$ cat src/rtl/mem_bist_pkg.sv
// ============================================================================
// mem_bist_pkg : FSM state encoding and data-pattern helper for mem_bist
// Rev 1.0
// ============================================================================
`default_nettype none

package mem_bist_pkg;

    typedef enum logic [2:0] {
        S_IDLE  = 3'd0,
        S_WR_UP = 3'd1,
        S_RD_UP = 3'd2,
        S_WR_DN = 3'd3,
        S_RD_DN = 3'd4,
        S_DRAIN = 3'd5,
        S_FIN   = 3'd6
    } bist_state_e;

    // Computed at 64 bits; callers size-cast, which gives the zero-extend/truncate behaviour.
    function automatic logic [63:0] bist_pattern(input logic [63:0] i_addr,
                                                 input logic [63:0] i_seed);
        return i_addr ^ i_seed;
    endfunction

endpackage

`default_nettype wire

$ cat src/rtl/mem_bist_if.sv
// ============================================================================
// mem_bist_if : single-port synchronous memory bus between BIST and memory
// Rev 1.0
// ============================================================================
`default_nettype none

interface mem_bist_if #(
    parameter int ADDR_WIDTH = 5,
    parameter int DATA_WIDTH = 8
) ();
    logic                  read;
    logic                  write;
    logic [ADDR_WIDTH-1:0] addr;
    logic [DATA_WIDTH-1:0] data_in;
    logic [DATA_WIDTH-1:0] data_out;

    modport master (output read, output write, output addr, output data_in, input data_out);
    modport slave  (input read, input write, input addr, input data_in, output data_out);
endinterface

`default_nettype wire

$ cat src/rtl/mem_bist_cmp.sv
// ============================================================================
// mem_bist_cmp : registered read-compare stage; lines up the issued read with
//                the memory data returned one cycle later
// Rev 1.0
// ============================================================================
`default_nettype none

module mem_bist_cmp #(
    parameter int ADDR_WIDTH = 5,
    parameter int DATA_WIDTH = 8
) (
    input  logic                  clk,
    input  logic                  rst,
    input  logic                  i_valid,
    input  logic [ADDR_WIDTH-1:0] i_addr,
    input  logic [DATA_WIDTH-1:0] i_exp,
    input  logic [DATA_WIDTH-1:0] i_act,
    output logic                  o_mismatch,
    output logic [ADDR_WIDTH-1:0] o_addr,
    output logic [DATA_WIDTH-1:0] o_exp,
    output logic [DATA_WIDTH-1:0] o_act
);

    logic                  r_valid;
    logic [ADDR_WIDTH-1:0] r_addr;
    logic [DATA_WIDTH-1:0] r_exp;

    always_ff @(posedge clk) begin
        if (rst) begin
            r_valid <= 1'b0;
            r_addr  <= '0;
            r_exp   <= '0;
        end else begin
            r_valid <= i_valid;
            r_addr  <= i_addr;
            r_exp   <= i_exp;
        end
    end

    assign o_mismatch = r_valid && (i_act != r_exp);
    assign o_addr     = r_addr;
    assign o_exp      = r_exp;
    assign o_act      = i_act;

endmodule

`default_nettype wire

$ cat src/rtl/mem_bist.sv
// ============================================================================
// mem_bist : march-style memory BIST (write/read up, inverted write/read down)
//            with first-failure capture
// Rev 1.0
// ============================================================================
`default_nettype none

module mem_bist
    import mem_bist_pkg::*;
#(
    parameter int                    ADDR_WIDTH   = 5,
    parameter int                    DATA_WIDTH   = 8,
    parameter logic [DATA_WIDTH-1:0] PATTERN_SEED = DATA_WIDTH'('hA5)
) (
    input  logic                  clk,
    input  logic                  rst,
    input  logic                  start,
    output logic                  busy,
    output logic                  done,
    output logic                  pass,
    output logic [ADDR_WIDTH-1:0] fail_addr,
    output logic [DATA_WIDTH-1:0] fail_exp,
    output logic [DATA_WIDTH-1:0] fail_act,
    mem_bist_if.master            mem
);

    localparam logic [ADDR_WIDTH-1:0] c_addr_last = '1;

    bist_state_e           r_state, w_state_nxt;
    logic [ADDR_WIDTH-1:0] r_cnt, w_cnt_nxt;
    logic                  r_busy, w_busy_nxt;
    logic                  r_done, w_done_nxt;
    logic                  r_pass, w_pass_nxt;
    logic [ADDR_WIDTH-1:0] r_fail_addr, w_fail_addr_nxt;
    logic [DATA_WIDTH-1:0] r_fail_exp, w_fail_exp_nxt;
    logic [DATA_WIDTH-1:0] r_fail_act, w_fail_act_nxt;
    logic                  r_read, w_read_nxt;
    logic                  r_write, w_write_nxt;
    logic [ADDR_WIDTH-1:0] r_addr, w_addr_nxt;
    logic [DATA_WIDTH-1:0] r_data, w_data_nxt;

    logic [DATA_WIDTH-1:0] w_pat_cur, w_pat_nxt, w_exp_cur;
    logic                  w_mismatch;
    logic [ADDR_WIDTH-1:0] w_cmp_addr;
    logic [DATA_WIDTH-1:0] w_cmp_exp, w_cmp_act;

    assign w_pat_cur = DATA_WIDTH'(bist_pattern(64'(r_addr), 64'(PATTERN_SEED)));
    assign w_pat_nxt = DATA_WIDTH'(bist_pattern(64'(w_cnt_nxt), 64'(PATTERN_SEED)));
    assign w_exp_cur = (r_state == S_RD_DN) ? ~w_pat_cur : w_pat_cur;

    mem_bist_cmp #(
        .ADDR_WIDTH (ADDR_WIDTH),
        .DATA_WIDTH (DATA_WIDTH)
    ) u_cmp (
        .clk        (clk),
        .rst        (rst),
        .i_valid    (r_read),
        .i_addr     (r_addr),
        .i_exp      (w_exp_cur),
        .i_act      (mem.data_out),
        .o_mismatch (w_mismatch),
        .o_addr     (w_cmp_addr),
        .o_exp      (w_cmp_exp),
        .o_act      (w_cmp_act)
    );

    always_comb begin
        w_state_nxt     = r_state;
        w_cnt_nxt       = r_cnt;
        w_done_nxt      = r_done;
        w_pass_nxt      = r_pass;
        w_fail_addr_nxt = r_fail_addr;
        w_fail_exp_nxt  = r_fail_exp;
        w_fail_act_nxt  = r_fail_act;

        case (r_state)
            S_IDLE, S_FIN: begin
                if (start) begin
                    w_state_nxt     = S_WR_UP;
                    w_cnt_nxt       = '0;
                    w_done_nxt      = 1'b0;
                    w_pass_nxt      = 1'b0;
                    w_fail_addr_nxt = '0;
                    w_fail_exp_nxt  = '0;
                    w_fail_act_nxt  = '0;
                end
            end
            S_WR_UP: begin
                if (r_cnt == c_addr_last) begin
                    w_state_nxt = S_RD_UP;
                    w_cnt_nxt   = '0;
                end else begin
                    w_cnt_nxt = r_cnt + 1'b1;
                end
            end
            S_RD_UP: begin
                if (r_cnt == c_addr_last) begin
                    w_state_nxt = S_WR_DN;
                    w_cnt_nxt   = c_addr_last;
                end else begin
                    w_cnt_nxt = r_cnt + 1'b1;
                end
            end
            S_WR_DN: begin
                if (r_cnt == '0) begin
                    w_state_nxt = S_RD_DN;
                    w_cnt_nxt   = c_addr_last;
                end else begin
                    w_cnt_nxt = r_cnt - 1'b1;
                end
            end
            S_RD_DN: begin
                if (r_cnt == '0) begin
                    w_state_nxt = S_DRAIN;
                end else begin
                    w_cnt_nxt = r_cnt - 1'b1;
                end
            end
            S_DRAIN: begin
                w_state_nxt = S_FIN;
                w_done_nxt  = 1'b1;
                w_pass_nxt  = 1'b1;
            end
            default: begin
                w_state_nxt = S_IDLE;
            end
        endcase

        // A mismatch overrides normal sequencing, including the DRAIN pass verdict.
        if (w_mismatch) begin
            w_state_nxt     = S_FIN;
            w_cnt_nxt       = '0;
            w_done_nxt      = 1'b1;
            w_pass_nxt      = 1'b0;
            w_fail_addr_nxt = w_cmp_addr;
            w_fail_exp_nxt  = w_cmp_exp;
            w_fail_act_nxt  = w_cmp_act;
        end

        w_busy_nxt  = (w_state_nxt != S_IDLE) && (w_state_nxt != S_FIN);
        w_read_nxt  = (w_state_nxt == S_RD_UP) || (w_state_nxt == S_RD_DN);
        w_write_nxt = (w_state_nxt == S_WR_UP) || (w_state_nxt == S_WR_DN);
        w_addr_nxt  = (w_read_nxt || w_write_nxt) ? w_cnt_nxt : '0;
        if (w_state_nxt == S_WR_UP) begin
            w_data_nxt = w_pat_nxt;
        end else if (w_state_nxt == S_WR_DN) begin
            w_data_nxt = ~w_pat_nxt;
        end else begin
            w_data_nxt = '0;
        end
    end

    always_ff @(posedge clk) begin
        if (rst) begin
            r_state     <= S_IDLE;
            r_cnt       <= '0;
            r_busy      <= 1'b0;
            r_done      <= 1'b0;
            r_pass      <= 1'b0;
            r_fail_addr <= '0;
            r_fail_exp  <= '0;
            r_fail_act  <= '0;
            r_read      <= 1'b0;
            r_write     <= 1'b0;
            r_addr      <= '0;
            r_data      <= '0;
        end else begin
            r_state     <= w_state_nxt;
            r_cnt       <= w_cnt_nxt;
            r_busy      <= w_busy_nxt;
            r_done      <= w_done_nxt;
            r_pass      <= w_pass_nxt;
            r_fail_addr <= w_fail_addr_nxt;
            r_fail_exp  <= w_fail_exp_nxt;
            r_fail_act  <= w_fail_act_nxt;
            r_read      <= w_read_nxt;
            r_write     <= w_write_nxt;
            r_addr      <= w_addr_nxt;
            r_data      <= w_data_nxt;
        end
    end

    assign busy        = r_busy;
    assign done        = r_done;
    assign pass        = r_pass;
    assign fail_addr   = r_fail_addr;
    assign fail_exp    = r_fail_exp;
    assign fail_act    = r_fail_act;
    assign mem.read    = r_read;
    assign mem.write   = r_write;
    assign mem.addr    = r_addr;
    assign mem.data_in = r_data;

endmodule

`default_nettype wire

$ cat src/flat_wrapper.sv
// flat-port wrapper written by rule: the top's interface ports become plain ports
module mem_bist_flat import mem_bist_pkg::*;
#(
    parameter int                    ADDR_WIDTH   = 5,
    parameter int                    DATA_WIDTH   = 8,
    parameter logic [DATA_WIDTH-1:0] PATTERN_SEED = DATA_WIDTH'('hA5)
)
  (clk, rst, start, busy, done, pass, fail_addr, fail_exp, fail_act, mem_read, mem_write, mem_addr, mem_data_in, mem_data_out);
  mem_bist_if #(.ADDR_WIDTH(ADDR_WIDTH), .DATA_WIDTH(DATA_WIDTH)) mem_i ();
  input  logic clk;
  input  logic rst;
  input  logic start;
  output logic busy;
  output logic done;
  output logic pass;
  output logic [ADDR_WIDTH-1:0] fail_addr;
  output logic [DATA_WIDTH-1:0] fail_exp;
  output logic [DATA_WIDTH-1:0] fail_act;
  output wire logic [$bits(mem_i.read)-1:0] mem_read;
  output wire logic [$bits(mem_i.write)-1:0] mem_write;
  output wire logic [$bits(mem_i.addr)-1:0] mem_addr;
  output wire logic [$bits(mem_i.data_in)-1:0] mem_data_in;
  input wire logic [$bits(mem_i.data_out)-1:0] mem_data_out;
  assign mem_read = mem_i.read;
  assign mem_write = mem_i.write;
  assign mem_addr = mem_i.addr;
  assign mem_data_in = mem_i.data_in;
  assign mem_i.data_out = mem_data_out;
  mem_bist #(.ADDR_WIDTH(ADDR_WIDTH), .DATA_WIDTH(DATA_WIDTH), .PATTERN_SEED(PATTERN_SEED)) u_core (.clk(clk), .rst(rst), .start(start), .busy(busy), .done(done), .pass(pass), .fail_addr(fail_addr), .fail_exp(fail_exp), .fail_act(fail_act), .mem(mem_i));
endmodule
$ cat config.mk
export PLATFORM = ihp-sg13g2
export DESIGN_NAME = mem_bist_flat
export DESIGN_NICKNAME = d
export VERILOG_FILES = /design/src/rtl/mem_bist_pkg.sv /design/src/rtl/mem_bist_if.sv /design/src/rtl/mem_bist_cmp.sv /design/src/rtl/mem_bist.sv /design/src/flat_wrapper.sv
export SDC_FILE = /design/constraint.sdc
export NUM_CORES = 1
export LEC_CHECK = 0
export ABC_AREA = 1
export BUFFER_PORTS_ARGS = -buffer_cell sg13g2_buf_2
export CAP_MARGIN = 5
export CORE_MARGIN = 18
export CORE_UTILIZATION = 24
export CTS_BUF_LIST = sg13g2_buf_16
export CTS_CLUSTER_SIZE = 6
export DETAILED_ROUTE_END_ITERATION = 8
export HOLD_SLACK_MARGIN = 0.06
export PLACE_DENSITY = 0.42
export SETUP_SLACK_MARGIN = 0.1
export SLEW_MARGIN = 40
export SYNTH_ARGS = -nofsm -noshare
export SYNTH_HDL_FRONTEND = slang
export SYNTH_SLANG_ARGS = --single-unit
$ cat constraint.sdc
create_clock -name clk -period 1.4 [get_ports clk]
set_input_delay 0.07 -clock clk [delete_from_list [all_inputs] [get_ports clk]]
set_output_delay 0.07 -clock clk [all_outputs]
set_load 0.02 [all_outputs]
=== Yosys cells after proc, flatten, opt, wreduce, memory -nomap -nowiden ===
Index checks and enable logic that the tools add are counted.
W data, S select, Z words.

* Register bits after elaboration: 61
* Output and inout port bits: 39
* Word-level logic and storage cells: 88

* Add/sub/neg operators: 2
* Eq/ne operators: 15
* Muxes and demuxes: 27
* Bitwise gates (word level): 7
* Reduce and logical (&&, ||, !) cells: 20

{| class="wikitable"
|+ Operators with widths
! kind !! count
|-
| $mux W8 || 7
|-
| $mux W5 || 9
|-
| $pmux W5 S5 || 1
|-
| $mux W3 || 6
|-
| $pmux W3 S6 || 1
|-
| $not A8 Y8 || 2
|-
| $eq A3 B2 Y1 const B || 4
|-
| $eq A3 B3 Y1 const B || 4
|-
| $ne A8 B8 Y1 || 1
|-
| $not A2 Y4 || 2
|-
| $reduce_or A2 Y1 || 4
|-
| $eq A3 B1 Y1 const B || 2
|-
| $ne A3 B3 Y1 const B || 2
|-
| $reduce_and A2 Y1 || 3
|-
| $reduce_bool A2 Y1 || 3
|-
| $reduce_bool A3 Y1 || 2
|-
| $add A5 B1 Y5 const B || 1
|-
| $eq A5 B5 Y1 const B || 1
|-
| $logic_not A5 Y1 || 1
|-
| $sub A5 B1 Y5 const B || 1
|-
| $logic_not A3 Y1 || 1
|-
| $logic_or A1 B1 Y1 || 3
|-
| $not A1 Y1 || 3
|-
| $reduce_or A3 Y1 || 1
|-
| other kinds (4) || 6
|}

=== Longest topological paths before layout ===
* Depth in word-level cells: 9
* Gate-level depth with buffers: 12
* Depth with buffers taken out: 12

=== Modules after synthesis ===
A second synthesis with hierarchy kept.

* Cells, all modules: 306
* Area, all modules: 5,081.3 sq um

{| class="wikitable"
|+ By module, submodules not included
! module !! instances !! cells an instance !! area each (sq um) !! seq. area each (sq um)
|-
| mem_bist || 1 || 252 || 4,019.9 || 2,253.5
|-
| mem_bist_cmp || 1 || 54 || 1,061.4 || 685.8
|}

=== Least setup slack after synthesis ===
Ideal clock, no wire load.

* Path type: register to register
* Start: register u_core.r_cnt[0]
* End: register u_core.r_addr[0], in the netlist u_core.mem.addr[0]
* Setup time: 120 ps
* Arrival time: 1,051 ps
* Required time: 1,280 ps
* Slack: 229 ps
* Stages on the path, launching flop included: 11
* Cells stage by stage: dfrbpq_1 > nor2_2 > nand4_1 > nand2_1 > nand2_2 > nor2_2 > nand3_1 > nand3_1 > nand2_2 > nor2b_2 > nor2b_1

* Word-level cells in the longest chain between the ends: 9

{| class="wikitable"
|+ Ends and longest elaborated chain
! item !! RTL line !! source
|-
| start: declaration || mem_bist.sv:30 || <nowiki>logic [ADDR_WIDTH-1:0] r_cnt, w_cnt_nxt;</nowiki>
|-
| start signal: assignment || mem_bist.sv:169 || <nowiki>r_cnt <= w_cnt_nxt;</nowiki>
|-
| $eq A5 B5 Y1 or $logic_not A5 Y1 (tied branches) || n/a ||
|-
| $mux W3 (on tied branches) || n/a ||
|-
| $pmux W3 S6 || mem_bist.sv:76 || <nowiki>case (r_state)</nowiki>
|-
| $mux W3 || mem_bist.sv:130 || <nowiki>if (w_mismatch) begin</nowiki>
|-
| $eq A3 B2 Y1, or another cell as far along || mem_bist.sv:141 || <nowiki>w_read_nxt = (w_state_nxt == S_RD_UP) || (w_state_nxt == S_RD_DN);</nowiki>
|-
| $logic_or A1 B1 Y1 (on tied branches) || mem_bist.sv:141, mem_bist.sv:142 ||
|-
| $logic_or A1 B1 Y1 || mem_bist.sv:143 || <nowiki>w_addr_nxt = (w_read_nxt || w_write_nxt) ? w_cnt_nxt : '0;</nowiki>
|-
| $not A1 Y1 (no source line) || n/a ||
|-
| $reduce_or A2 Y1 (no source line) || n/a ||
|-
| end signal: assignment || mem_bist.sv:178 || <nowiki>r_addr <= w_addr_nxt;</nowiki>
|-
| end: declaration || mem_bist.sv:39 || <nowiki>logic [ADDR_WIDTH-1:0] r_addr, w_addr_nxt;</nowiki>
|}

Several ways; a longest one is shown, not always the timed one.
A chain may end at the register's enable or synchronous reset.

=== Worst setup path in the final report ===
* Start: register u_core.r_cnt[0]
* End: register u_core.r_data[0], in the netlist u_core.mem.data_in[0]

* Word-level cells in the longest chain between the ends: 8

{| class="wikitable"
|+ Ends and longest elaborated chain
! item !! RTL line !! source
|-
| $sub A5 B1 Y5, or another cell as far along || mem_bist.sv:109, mem_bist.sv:116 ||
|-
| $mux W5 (on tied branches) || n/a ||
|-
| $pmux W5 S5 || mem_bist.sv:76 ||
|-
| $mux W5 || mem_bist.sv:130 ||
|-
| $not A2 Y4 (no source line) || n/a ||
|-
| $not A8 Y8 || mem_bist.sv:147 || <nowiki>w_data_nxt = ~w_pat_nxt;</nowiki>
|-
| $mux W8 || mem_bist.sv:146 || <nowiki>end else if (w_state_nxt == S_WR_DN) begin</nowiki>
|-
| $mux W8 * || mem_bist.sv:144 || <nowiki>if (w_state_nxt == S_WR_UP) begin</nowiki>
|-
| end signal: assignment || mem_bist.sv:179 || <nowiki>r_data <= w_data_nxt;</nowiki>
|-
| end: declaration || mem_bist.sv:40 || <nowiki>logic [DATA_WIDTH-1:0] r_data, w_data_nxt;</nowiki>
|}

Mark *: on every way between the ends. The rest lies on a longest branch, timed or not.

==> flow_summary.toml <==
[placement]
placedCellCount = 424
io_buffers = 49
dp.final_hpwl_um = 7840
gp_congestion = 0.468

[clocking]
cts_tree = "done"
clockBufferDepth = 2
clk_latency_ps = 220
cts_buffers = 17
cts_root_buf = "buf_16"
h-tree-depth = 4
cts.sinks = 58
clk_pin_slew_ps = 20

[grt]
grt_max_degree = 17
grt_pass1_vias = 2496
overflow = 0
antenna_found_initial = 0
grt_pass1_wl_um = 16100
grtUsageTotal_pct = 4.65

[logic_synthesis]
yosysWarnings = 1
synth-seq-area-share_pct = 59.2
synth_cell_types = 22
synth_top_cells_by_count = "dfrbpq_1 (58), nor2_1 (50), nand2_1 (40)"
synth_ff_type = "dfrbpq_1"
ys_ff_latch = 58
synthCells = 291
syn_area_per_cell_um2 = 16.5
yosys-top-cells-area = "dfrbpq_1 (59%), nor2_1 (7.6%), nand2_1 (6.0%), a22oi_1 (4.7%), nor2b_1 (3.4%)"
synth_area_leader_cell = "dfrbpq_1"
yosysMostFrequentCell = "dfrbpq_1"
synth_area_mm2 = 0.00480
yosysTopAreaCellShare_pct = 59.2

[route]
num_vias = 2338
drt-metal2-wl_um = 5850
drtAntennaViolNets = 0
routedWlPerCell_um = 22.0
metal3WireLength_um = 4730
wl_metal4_um = 29
firstDrtPassIters = 4
drc = 0
wl_um = 10600
viasPerCell = 4.85
drtIter0Drc = 112

[timing]
setup_violations = 0
finalMaxSlewViolations = 0
tightest_slew_ps = 254
finalCritPeriodShare_pct = 92.1
skew_ps = 12.3
max_slew_margin_pct = 89.9
post-route-min-period_ps = 1290
timing_hold_violations_final = 0
max_freq_mhz = 775
rsz0062_at_grt = "true"
drv_fanout = 1

[cells_and_area]
final_util_pct = 36.6
num-nets-final = 489
instances_no_fill = 482
antenna_cells = 0
area_delta_synth_final_pct = 50.4
drive_gt1_share_pct = 28.8

[run_status]
violations = "fanout limit"
outcome = "complete, but fails checks"

[setup_path]
critical_path_arrival_ps = 1360
cp_max_fo = 4
reg2reg_depth = 12
crit_path_end_kind = "flip-flop"
rr_startpoint = "u_core.r_cnt[0]"
path_class = "reg -> reg"
crit_required_ps = 1470
crit_path_start_kind = "flip-flop"
cp-startpoint = "u_core.r_cnt[0]"

[power]
power_switching_share_pct = 19.5
netSwitchingPower_mw = 1.09
powerDensity_mw_per_mm2 = 771
seq_power_share_pct = 44.0
clock_power_share_pct = 43.1
p_leak_nw = 822
combinationalPowerShare_pct = 12.9
p_int_mw = 4.48
irDropWorstVdd_mv = 12.7

[floorplan]
design.core.area_mm2 = 0.0197
rows = 37
fp.dieH_um = 177
num_tap_cells = 0
dieArea_mm2 = 0.0315
die_w_um = 177
pin_count = 50
initial_utilization_pct = 24.3

[min_path]
hold_class = "in -> reg"
hold_depth = 3
min_from = "mem_data_out[4]"

[job]
drv_cap = 0
## worst paths after layout
path | to | slack, ps
worst max register to register | u_core.mem.data_in[0] | 110
worst min-delay path | u_core.fail_act[4] | 80
worst max-delay path | u_core.mem.data_in[0] | 110
worst min register to register | u_core.u_cmp.r_valid | 280
## sequential cells by signal (all words and copies together) (netlist names)
signal / flops
u_core.u_cmp.r_valid: 1
u_core.u_cmp.o_addr: 5
u_core.mem.write: 1
u_core.fail_addr: 5
u_core.mem.read: 1
u_core.fail_act: 8
u_core.fail_exp: 7
u_core.mem.addr: 5
u_core.u_cmp.o_exp: 7
u_core.r_cnt: 5
u_core.done: 1
u_core.r_state: 3
u_core.mem.data_in: 7
u_core.busy: 1
u_core.pass: 1
## power groups by stage
stage	logic (mW)	clock network (mW)	registers (mW)
floorplan	0.321	0	2.48
global placement	0.566	0	2.46
detailed placement	0.565	0	2.46
CTS	0.605	2.45	2.45
global route	0.798	2.52	2.46
finish	0.717	2.40	2.45
## worst max-delay path: stages (launching register included)
cell and delay [ps]:
dfrbpq_2 190, nor2_2 90, nand4_1 100, buf_2 120, nand2_2 40, nand2_2 50, nor2_2 70, nand3_1 80
buf_4 100, buf_8 80, nor2_2 100, inv_2 50, o21ai_1 100
## routing by layer
layer   global-route usage [%]  vias up  part of all wire [%]
Metal1                       -     1314                     -
Metal2                    11.3     1012                    55
Metal3                    7.67       12                    45
Metal4                       0        0                  0.27
Metal5                       0        -                     0
## metrics by stage
stage	power [mW]	TNS [ps]	instance area (um2)	hold slack, ps	setup slack [ps]
after detailed placement	3.02	-25.4	5860	268	-14.2
after floorplan	2.80	0	5220	134	229
after global placement	3.02	-4.88	5860	262	-4.88
final	5.57	0	7220	80.7	110
after CTS	5.50	0	6880	60.1	76.5
after global routing	5.78	-16.8	7220	62.4	-10.4
## cell type report
type / count / area [um2]
repair buffers: 121 / 1120
tie cells: 58 / 421
flip-flops and latches: 58 / 2850
fillers: 1293 / 12500
clock inverters: 6 / 32.7
inverters: 26 / 149
multi-input cells: 196 / 1870
clock buffers: 17 / 771
## cells in the final DEF, fill, tap and decap left out, drive strengths merged, types with 2 or more instances in the layout
cell,synthesis,final
inv,26,32
a22oi,21,21
nor2,55,55
dlygate4sd3,0,8
o21ai,15,15
nor2b,20,20
nand2,45,45
a21oi,13,13
dfrbpq,58,58
nand2b,2,2
nand3,9,9
buf,10,130
nor3,6,6
xnor2,7,7
tiehi,1,58
## kinds of logic (layout without fill, tap and decap cells)
kind of cell / after synthesis / count (layout) / synth area share, %
and+or+nand+nor: 140 / 140 / 23.9
DFF: 58 / 58 / 59.2
AOI/OAI and AO/OA: 49 / 49 / 10.0
buffers and inverters: 36 / 170 / 4.65
xor gates and xnor gates: 7 / 7 / 2.12
other: 1 / 58 / 0.151
## what timing repair did
action | in CTS | in global routing
hold buffers | 7 | 1
setup endpoints to repair | 23 | 36
hold endpoints to repair | 7 | 1
gates resized for setup | 16 | 38
pin swaps | 7 | 19
gates cloned | 0 | 0
setup buffers | 6 | 21
Note: power is estimated with default switching activity, not from simulation.
